## src/rtl/interp_pkg.sv

```systemverilog
// Shared types and constant helpers for the linear interpolation window.
package interp_pkg;

  typedef enum logic [1:0] {
    EMPTY  = 2'd0,
    PRIMED = 2'd1,
    INTERP = 2'd2
  } interp_state_t;

  // Ceiling log2, usable in constant expressions for parameter-derived widths.
  function automatic int unsigned log2(input int unsigned v);
    int unsigned r;
    r = 0;
    for (int unsigned i = 0; i < 32; i++) begin
      if ((32'd1 << i) < v) r = i + 1;
    end
    return r;
  endfunction

endpackage

```

## src/rtl/interp_window.sv

```systemverilog
// Linear interpolator: emits N evenly spaced samples between each pair of consecutive inputs.
module interp_window
  import interp_pkg::*;
#(
  parameter int unsigned N          = 8,
  parameter int unsigned DATA_WIDTH = 16
) (
  input  logic                         clk,
  input  logic                         sreset,
  input  logic                         clear,
  input  logic signed [DATA_WIDTH-1:0] data_in,
  input  logic                         data_valid,
  output logic                         data_ready,
  output logic signed [DATA_WIDTH-1:0] sample_out,
  output logic                         sample_valid
);

  localparam int unsigned LG = log2(N);
  localparam int unsigned AW = DATA_WIDTH + LG + 1;
  localparam int unsigned SW = DATA_WIDTH + 1;
  localparam logic [LG-1:0] K_LAST = LG'(N - 1);

  interp_state_t               state_q;
  logic signed [DATA_WIDTH-1:0] prev_q;
  logic signed [DATA_WIDTH-1:0] cur_q;
  logic signed [AW-1:0]         acc_q;
  logic signed [SW-1:0]         step_q;
  logic [LG-1:0]                k_q;
  logic signed [DATA_WIDTH-1:0] out_q;
  logic                         valid_q;

  logic signed [AW-1:0] acc_d;
  logic signed [AW-1:0] prev_scaled;
  logic signed [SW-1:0] step_d;

  always_comb begin
    acc_d       = acc_q + AW'(step_q);
    prev_scaled = AW'(prev_q) <<< LG;
    step_d      = SW'(data_in) - SW'(prev_q);
  end

  // Sample k=0 is loaded on the accepting edge so every sample is visible while in INTERP.
  always_ff @(posedge clk or posedge sreset) begin
    if (sreset) begin
      state_q <= EMPTY;
      prev_q  <= '0;
      cur_q   <= '0;
      acc_q   <= '0;
      step_q  <= '0;
      k_q     <= '0;
      out_q   <= '0;
      valid_q <= 1'b0;
    end else if (clear) begin
      state_q <= EMPTY;
      prev_q  <= '0;
      cur_q   <= '0;
      acc_q   <= '0;
      step_q  <= '0;
      k_q     <= '0;
      valid_q <= 1'b0;
    end else begin
      case (state_q)
        EMPTY: begin
          valid_q <= 1'b0;
          if (data_valid) begin
            prev_q  <= data_in;
            state_q <= PRIMED;
          end
        end
        PRIMED: begin
          valid_q <= 1'b0;
          if (data_valid) begin
            cur_q   <= data_in;
            acc_q   <= prev_scaled;
            step_q  <= step_d;
            k_q     <= '0;
            out_q   <= prev_q;
            valid_q <= 1'b1;
            state_q <= INTERP;
          end
        end
        INTERP: begin
          if (k_q == K_LAST) begin
            prev_q  <= cur_q;
            k_q     <= '0;
            valid_q <= 1'b0;
            state_q <= PRIMED;
          end else begin
            acc_q   <= acc_d;
            out_q   <= DATA_WIDTH'(acc_d >>> LG);
            k_q     <= k_q + LG'(1);
            valid_q <= 1'b1;
          end
        end
        default: begin
          valid_q <= 1'b0;
          state_q <= EMPTY;
        end
      endcase
    end
  end

  assign data_ready   = (state_q != INTERP);
  assign sample_out   = out_q;
  assign sample_valid = valid_q;

endmodule

```

## config.mk

```make
export PLATFORM = asap7
export DESIGN_NAME = interp_window
export DESIGN_NICKNAME = d
export VERILOG_FILES = /design/src/rtl/interp_pkg.sv /design/src/rtl/interp_window.sv
export SDC_FILE = /design/constraint.sdc
export NUM_CORES = 1
export LEC_CHECK = 0
export BUFFER_PORTS_ARGS = -buffer_cell BUFx2_ASAP7_75t_R
export CAP_MARGIN = 20
export CORE_MARGIN = 1
export CORE_UTILIZATION = 29
export CORNER = TC
export CTS_CLUSTER_DIAMETER = 5
export DETAILED_ROUTE_END_ITERATION = 10
export GPL_ROUTABILITY_DRIVEN = 0
export GPL_TIMING_DRIVEN = 0
export SYNTH_ARGS = -nofsm -noshare
export SYNTH_HDL_FRONTEND = slang
export SYNTH_SLANG_ARGS = --single-unit
```

## constraint.sdc

```tcl
# times in ps, capacitances in fF
create_clock -name clk -period 530 [get_ports clk]
set_clock_uncertainty 5 [all_clocks]
set_input_delay 53 -clock clk [delete_from_list [all_inputs] [get_ports clk]]
set_output_delay 53 -clock clk [all_outputs]
set_load 1 [all_outputs]
```

==> flow_summary_export.csv, run 1 <==
group,metric,value,unit
run_status,status,"finished clean",
power,ir_drop,0.00104,V
placed_design,pre_cts_ws,119,ps
logic_synthesis,syn_area,91.3,sq um
logic_synthesis,synth_ff_type,"DFFASRHQNx1",
cells_and_area,fin_util,33.5,%
logic_synthesis,async_flop_share,100,%
timing,hold_ws,4.01,ps
global_routing,track_usage,6.48,%
timing,slew_headroom,63.2,%
cells_and_area,final_layout_size_suffix_gt1_share,36.7,%
timing,final_max_slew_viol_count,0,
setup_path,r2r_slack,118,ps
clock_network,cts-root-buf,"BUFx4",
clock_network,cts_resized,0,
route,ant_nets,0,
setup_path,rr_endpoint,"step_q[14]",
setup_path,cp_num_buf_inv,5,
setup_path,path_delay_family,"buffers and inverters",
cells_and_area,nets,805,
logic_synthesis,synth-seq-cells,90,
timing,final.setup.worst_slack,118,ps
route,wl_per_cell,2.22,um
global_routing,grt_pass1_wl,3140,um
worst_hold_path,hold_start,"data_in[13]",
route,wl_m3,987,um
setup_path,path_class,"reg -> out",
setup_path,required,472,ps
clock_network,h-tree-depth,3,
clock_network,cts_made_buffers,9,
route,route.detailed.drc,0,
timing,setup_violations,0,
timing,finalHoldViolations,0,
timing,worst_slew_pin_slew,118,ps
setup_path,slowest_delay,78,ps
setup_path,ff2ff_path_depth,10,
route,drt-vias-per-instance,7.02,
route,wl_m2,868,um
logic_synthesis,ys_types,43,
clock_network,cts_sinks,90,
setup_path,cp-start-kind,"flop",
job,drv_cap,0,
clock_network,clk_pin_slew,31,ps
clock_network,cts.path.max_buffers,2,
cells_and_area,syn_to_final_growth,14.1,%
logic_synthesis,synthTopCellsByCount,"DFFASRHQNx1, INVx1, AO21x1",
setup_path,r2r-start,"prev_q[1]",
setup_path,critical_path.most_common_cell,"BUFx2",
route,drt_iter0_drc,174,
placed_design,hpwl,1590,um
worst_hold_path,hp-class,"in -> reg",
setup_path,worstPathArrival,354,ps
floorplanning,boundaryPins,38,
clock_network,tritoncts,"done",
logic_synthesis,yosysTopAreaCellShare,37.4,%
floorplanning,rows,65,
floorplanning,dieArea,390,sq um
logic_synthesis,synth_top_cell_by_area,"DFFASRHQNx1",
route,vias,6448,
timing,tns,0,ps
cells_and_area,n_antenna_cell,0,
route,first_pass_iters,4,
worst_hold_path,min_path_cells,2,
clock_network,clock_latency,69,ps
setup_path,path_max_fanout,10,
power,power_leakage,76.0,nW
timing,rsz0062_at_grt,"false",
timing,period_share,77.8,%
power,p_per_area,4530,nW/um^2
logic_synthesis,seq_area_frac_synth,37.4,%
placed_design,port_buffers,34,
cells_and_area,stdcell_area,104,sq um
floorplanning,die_w,19.7,um
logic_synthesis,postSynthCellCount,643,
logic_synthesis,yosysWarnings,1,
floorplanning,initial_core_util,29.4,%
floorplanning,die_h,19.7,um
setup_path,path_cells,"INVx1, BUFx2, AND2x2, INVx1, BUFx2, BUFx2",
route,wl_m4,143,um
logic_synthesis,avgSynthCellArea,0.142,sq um
floorplanning,coreArea,311,sq um
placed_design,dpl_cell_area,102,sq um
timing,fmax,2.43,GHz
setup_path,critPathCaptureType,"primary output",
global_routing,overflow,0,
route,wirelength,2040,um
route,top_layer,"M5",
global_routing,grt_pass1_vias,5709,
global_routing,grt_max_degree,37,
timing,period_needed,412,ps
logic_synthesis,synth.area.top_cells,"DFFASRHQNx1, AO21x1, XNOR2x2",
worst_hold_path,hold-path-endpoint,"cur_q[13]",
setup_path,crit_slowest_cell,"DFFASRHQNx1",
logic_synthesis,yosys.cell_count.top_type,"DFFASRHQNx1",
registers in the layout (all words and copies together), names as in the netlist:
signal	flops
state_q	2
prev_q	16
sample_out	16
cur_q	16
step_q	17
sample_valid	1
acc_q	19
k_q	3
cells by family after synthesis:
logic type	after synthesis	synth area share [%]
compound gates	199	25.7
simple gates	152	14.9
buf+inv	112	7.00
flops	90	37.4
xor+xnor	63	11.1
fa+ha+maj	26	3.82
other cells	1	0.0479
where the power goes:
group,switching (mW),internal [mW]
combinational,0.0857,0.0848
clock,0.0714,0.0497
sequential,0.0176,0.162
total,0.175,0.296
metal layers:
metal / global-route usage [%] / vias to the layer above
M1: - / 2420
M2: 15.9 / 3700
M3: 12.8 / 296
M4: 1.46 / 32
M5: 1.38 / 0
M6: 0 / 0
M7: 0 / -
worst reg2reg max path, stage by stage (launching register included):
cell and delay (ps):
DFFASRHQNx1 80, INVx1 30, FAx1 35, MAJx2 39, MAJx2 31, OA21x2 26, AO32x1 39, AO21x1 30
AO32x1 37, XNOR2x1 24, OAI22x1 16
cells in the final DEF, fill, tap and decap left out, drive strengths merged, types with 2 or more instances in the layout:
master,Yosys,final
OAI22,17,17
AOI21,6,6
XNOR2,32,32
AO22,21,21
OA22,2,2
AO32,4,4
AND4,9,9
AND2,20,20
NAND2,31,31
AO31,3,3
AO221,5,5
AO21,61,61
OA21,16,16
INV,71,74
OA211,32,32
AND3,31,31
OR2,22,22
AOI211,3,3
MAJ,25,25
DFFASRHQN,90,90
AO222,2,2
XOR2,31,31
OR4,3,3
OR3,21,21
TIEHI,1,90
OAI21,19,19
NOR2,14,14
BUF,41,94
AO211,3,3
how the worst max path moves through the flow:
| stage | start | endpoint | slack, ps | cells past startpoint |
|---|---|---|---|---|
| after global placement | prev_q[0] | step_q[14] | 120 | 10 |
| after CTS | state_q[1] | data_ready | 117 | 6 |
| after global routing | state_q[1] | data_ready | 102 | 6 |
| after floorplan | prev_q[1] | step_q[14] | 148 | 10 |
| after detailed placement | prev_q[1] | step_q[14] | 119 | 10 |
| final | state_q[1] | data_ready | 118 | 6 |
timing repair:
item | in CTS | in global routing
setup buffers | 0 | 0
endpoints found under the hold margin | 2 | 3
hold buffers | 2 | 3
final cells by class:
cell class	instances	area (sq um)
clock inverters	3	0.277
fillers	1508	207
well taps	130	3.79
multi-input cells	440	50.7
clock buffers	12	1.37
tie cells	90	3.94
plain buffers	41	3.25
flip-flops and latches	90	34.1
repair buffers	41	3.48
inverters	71	3.16
per-stage QoR:
step	std cells	total power, mW
after floorplan	732	0.316
after global placement	896	0.353
after detailed placement	898	0.355
after CTS	915	0.475
after global routing	918	0.491
final	918	0.471
Note: power is estimated with default switching activity, not from simulation.
==> run 2: changes to the inputs <==
clock period = 430 ps   (was 530 ps; I/O delays follow)
==> flow_summary_export.csv, run 2 (synthesized netlist as in run 1, its figures left out) <==
group,metric,value,unit
placed_design,hpwl,1590,um
setup_path,path_cells,"INVx1, FAx1, MAJx2, MAJx2, OA21x2, AO32x1, AO21x1, AO32x1, XNOR2x1, OAI22x1",
clock_network,clk_pin_slew,28,ps
clock_network,cts_made_buffers,9,
power,p_seq_share,37.9,%
setup_path,path_max_fanout,4,
power,p_comb_share,36.4,%
route,first_pass_iters,4,
clock_network,cts_resized,0,
placed_design,port_buffers,34,
job,drv_cap,0,
global_routing,grt_pass1_wl,3150,um
setup_path,cp-start-kind,"flop",
floorplanning,initial_core_util,29.4,%
power,total_power,0.583,mW
setup_path,worstPathArrival,455,ps
cells_and_area,stdcell_area,105,sq um
cells_and_area,nets,818,
floorplanning,die_w,19.7,um
cells_and_area,regMostFlops,"acc_q",
placed_design,dpl_cell_area,102,sq um
timing,final_max_slew_viol_count,0,
cells_and_area,layout_common_cells,"DFFASRHQNx1, TIEHIx1, BUFx2, INVx1, AO21x1",
cells_and_area,final_layout_size_suffix_gt1_share,37.7,%
setup_path,required,473,ps
cells_and_area,nFillCells,1510,
timing,tns,0,ps
setup_path,crit_slowest_cell,"DFFASRHQNx1",
power,ir_drop,0.00127,V
timing,final.setup.worst_slack,17.4,ps
timing,period_share,96.0,%
route,drt-vias-per-instance,7.00,
clock_network,cts.path.max_buffers,2,
placed_design,pre_cts_ws,19.4,ps
cells_and_area,largest_reg_flops,19,
timing,setup_violations,0,
power,p_switching,0.216,mW
floorplanning,boundaryPins,38,
global_routing,grt_max_degree,37,
cells_and_area,syn_to_final_growth,15.1,%
global_routing,overflow,0,
clock_network,tritoncts,"done",
run_status,status,"finished clean",
cells_and_area,n_antenna_cell,0,
floorplanning,coreArea,311,sq um
setup_path,slowest_delay,79,ps
timing,rsz0062_at_grt,"false",
setup_path,path_class,"reg -> reg",
route,wirelength,2050,um
clock_network,cts_sinks,90,
global_routing,grt_pass1_vias,5788,
route,ant_nets,0,
global_routing,track_usage,6.50,%
power,pwr-share-clk,25.6,%
clock_network,h-tree-depth,3,
timing,fmax,2.42,GHz
floorplanning,die_h,19.7,um
timing,slew_headroom,63.1,%
power,p_per_area,5550,nW/um^2
power,power_leakage,76.9,nW
clock_network,cts-root-buf,"BUFx4",
route,vias,6513,
cells_and_area,fin_util,33.8,%
floorplanning,rows,65,
route,drt_iter0_drc,198,
timing,finalHoldViolations,0,
cells_and_area,reg.largest.list,"acc_q x19, step_q x17",
route,route.detailed.drc,0,
power,internal-power,0.367,mW
worst_hold_path,hp-class,"in -> reg",
floorplanning,dieArea,390,sq um
power,p_sw_share,37.1,%
clock_network,clock_latency,69,ps
route,wl_per_cell,2.20,um
timing,period_needed,413,ps
timing,worst_slew_pin_slew,118,ps
setup_path,critPathCaptureType,"flop",
-- run 2: changes by cell type in the layout (fill, tap and decap cells not counted), sizes merged --
cell	change
BUF	+13
-- run 2: path summary, 6_finish.rpt --
check                                    from            end  slack, ps  depth (start not counted)
worst min register to register  sample_out[8]  sample_out[8]         51                          1
worst min-delay path               data_in[8]       cur_q[8]          4                          2
worst max register to register      prev_q[1]     step_q[14]         17                         10
worst max-delay path                prev_q[1]     step_q[14]         17                         10
max in group asynchronous              sreset       acc_q[3]        303                          5
min in group asynchronous              sreset      prev_q[3]          6                          3
-- run 2: routing by layer --
| metal | vias up | wire, um | track usage, % |
|---|---|---|---|
| M7 | - | 0 | 0 |
| M6 | 0 | 0 | 0 |
| M5 | 0 | 35 | 1.28 |
| M4 | 33 | 147 | 1.47 |
| M3 | 309 | 999 | 12.9 |
| M2 | 3725 | 864 | 15.9 |
| M1 | 2446 | - | - |
-- run 2: repair_timing --
| item | in CTS | in global routing |
|---|---|---|
| hold endpoints to repair | 50 | 0 |
| hold buffers | 18 | 0 |
| endpoints found under the setup margin | 0 | 0 |
| setup buffers | 0 | 0 |
-- run 2: critical path, delay by kind of cell (launching register included) --
family	cells	cell delay (ps)
AOI/OAI and AO/OA	5	149
buffers and inverters	1	30
adders and majority gates	3	104
DFF	1	79
xor gates and xnor gates	1	25
-- run 2: power groups by stage --
stage	registers (mW)	logic (mW)	clock network, mW
detailed placement	0.227	0.211	0
finish	0.221	0.212	0.149
global route	0.223	0.225	0.159
global placement	0.227	0.208	0
CTS	0.222	0.214	0.151
floorplan	0.223	0.166	0
-- run 2: through the flow --
stage | std cells | hold WS [ps]
2_1_floorplan | 732 | 32.6
3_3_place_gp | 896 | 52.3
3_5_place_dp | 898 | 52.6
6_report | 931 | 3.53
4_1_cts | 931 | 2.14
5_1_grt | 931 | 1.97
-- run 2: final cells by class --
class	instances	area, sq um	area share, %
tap	130	3.79	3.61
timing repair buffer	54	4.43	4.22
buffer	41	3.25	3.09
tie	90	3.94	3.75
inverter	71	3.16	3.01
clock inverter	3	0.277	0.264
multi-input combinational	440	50.7	48.3
clock buffer	12	1.37	1.30
sequential	90	34.1	32.5
==> run 3: changes to the inputs <==
CAP_MARGIN = 0   (was 20)
CORE_UTILIZATION = 60   (was 29)
CTS_BUF_LIST = BUFx8_ASAP7_75t_R   (was unset)
PLACE_DENSITY = 0.8   (was unset)
==> flow_summary_export.csv, run 3 (synthesized netlist as in run 1, its figures left out) <==
group,metric,value,unit
floorplanning,boundaryPins,38,
global_routing,grt_max_degree,49,
placed_design,dpl_cell_area,101,sq um
run_status,status,"finished clean",
floorplanning,coreArea,149,sq um
timing,slew_headroom,53.5,%
placed_design,dp.cells,857,
global_routing,grt_pass1_wl,2900,um
cells_and_area,reg.largest.list,"acc_q x19, step_q x17",
placed_design,pre_cts_ws,27.6,ps
setup_path,required,460,ps
route,wl_per_cell,2.11,um
route,route.detailed.drc,0,
setup_path,rr_endpoint,"step_q[14]",
setup_path,critPathCaptureType,"flop",
timing,final_max_slew_viol_count,0,
floorplanning,initial_core_util,61.3,%
timing,period_needed,405,ps
setup_path,worstPathArrival,436,ps
cells_and_area,nFillCells,776,
cells_and_area,syn_to_final_growth,13.0,%
clock_network,cts_made_buffers,9,
cells_and_area,stdcell_area,103,sq um
cells_and_area,regMostFlops,"acc_q",
clock_network,h-tree-depth,3,
timing,setup_violations,0,
setup_path,r2r_slack,25,ps
route,drt-vias-per-instance,7.34,
cells_and_area,n_antenna_cell,0,
cells_and_area,fin_util,69.2,%
clock_network,cts_sinks,90,
cells_and_area,largest_reg_flops,19,
clock_network,tritoncts,"done",
setup_path,path_max_fanout,4,
timing,finalHoldViolations,0,
clock_network,clk_pin_slew,17,ps
floorplanning,die_h,14.3,um
global_routing,track_usage,11.0,%
timing,final.setup.worst_slack,24.5,ps
placed_design,port_buffers,34,
route,vias,6418,
clock_network,cts_resized,0,
setup_path,worstSetupEndpoint,"step_q[14]",
power,ir_drop,0.00271,V
route,ant_nets,0,
clock_network,cts.path.max_buffers,2,
placed_design,hpwl,1420,um
global_routing,overflow,0,
floorplanning,dieArea,205,sq um
clock_network,clock_latency,55,ps
setup_path,path_class,"reg -> reg",
floorplanning,rows,45,
power,total_power,0.613,mW
job,drv_cap,0,
worst_hold_path,hp-class,"in -> async",
route,first_pass_iters,4,
setup_path,ff2ff_path_depth,10,
timing,rsz0062_at_grt,"false",
clock_network,cts-root-buf,"BUFx8",
timing,fmax,2.47,GHz
power,power_leakage,76.4,nW
global_routing,grt_pass1_vias,5798,
timing,period_share,94.3,%
timing,worst_slew_pin_slew,149,ps
cells_and_area,nets,800,
setup_path,timing.critical_path.from,"prev_q[1]",
cells_and_area,instances_no_fill,874,
clock_network,cts_setup_buffers,0,
power,p_per_area,5940,nW/um^2
floorplanning,die_w,14.3,um
cells_and_area,final_layout_size_suffix_gt1_share,36.1,%
clock_network,cts_hold_buf,1,
setup_path,r2r-start,"prev_q[1]",
timing,tns,0,ps
cells_and_area,layout_common_cells,"DFFASRHQNx1, TIEHIx1, INVx1, BUFx2, AO21x1",
route,drt_iter0_drc,134,
route,wirelength,1850,um
setup_path,cp-start-kind,"flop",
timing,hold_ws,5.46,ps
run 3: power breakdown:
group          leakage [nW]  internal (mW)  switching [mW]
Clock                  3.02         0.0964          0.0852
Sequential             13.5          0.201          0.0212
Combinational          59.8          0.104           0.105
Total                  76.4          0.401           0.212
run 3: worst max-delay path, cell delays in order, from the launching register on:
cell	delay (ps)
DFFASRHQNx1	74
INVx1	30
FAx1	35
MAJx2	37
MAJx2	30
OA21x2	27
AO32x1	40
AO21x1	30
AO32x1	38
XNOR2x1	24
OAI22x1	15
run 3: cell type report:
cell class / count / area [sq um] / area share, %
Buffer: 41 / 3.25 / 3.15
Clock buffer: 12 / 2.10 / 2.04
Clock inverter: 4 / 0.204 / 0.198
Inverter: 71 / 3.16 / 3.07
Multi-Input combinational cell: 440 / 50.7 / 49.2
Sequential cell: 90 / 34.1 / 33.1
Tap cell: 90 / 2.62 / 2.54
Tie cell: 90 / 3.94 / 3.82
Timing Repair Buffer: 36 / 2.99 / 2.90
run 3: how the worst min path moves through the flow:
stage,end,cells after the start,slack (ps)
6_report,cur_q[0],2,5
5_1_grt,cur_q[0],2,4
4_1_cts,cur_q[6],2,9
3_5_place_dp,sample_out[10],1,52
3_3_place_gp,sample_out[10],1,52
2_1_floorplan,state_q[0],1,33
run 3: layer usage:
layer | track usage [%] | wire (um) | up-vias
M7 | 0 | 0 | -
M6 | 0 | 0 | 0
M5 | 1.98 | 28 | 0
M4 | 2.28 | 201 | 29
M3 | 23.9 | 963 | 413
M2 | 25.1 | 655 | 3566
M1 | - | - | 2410
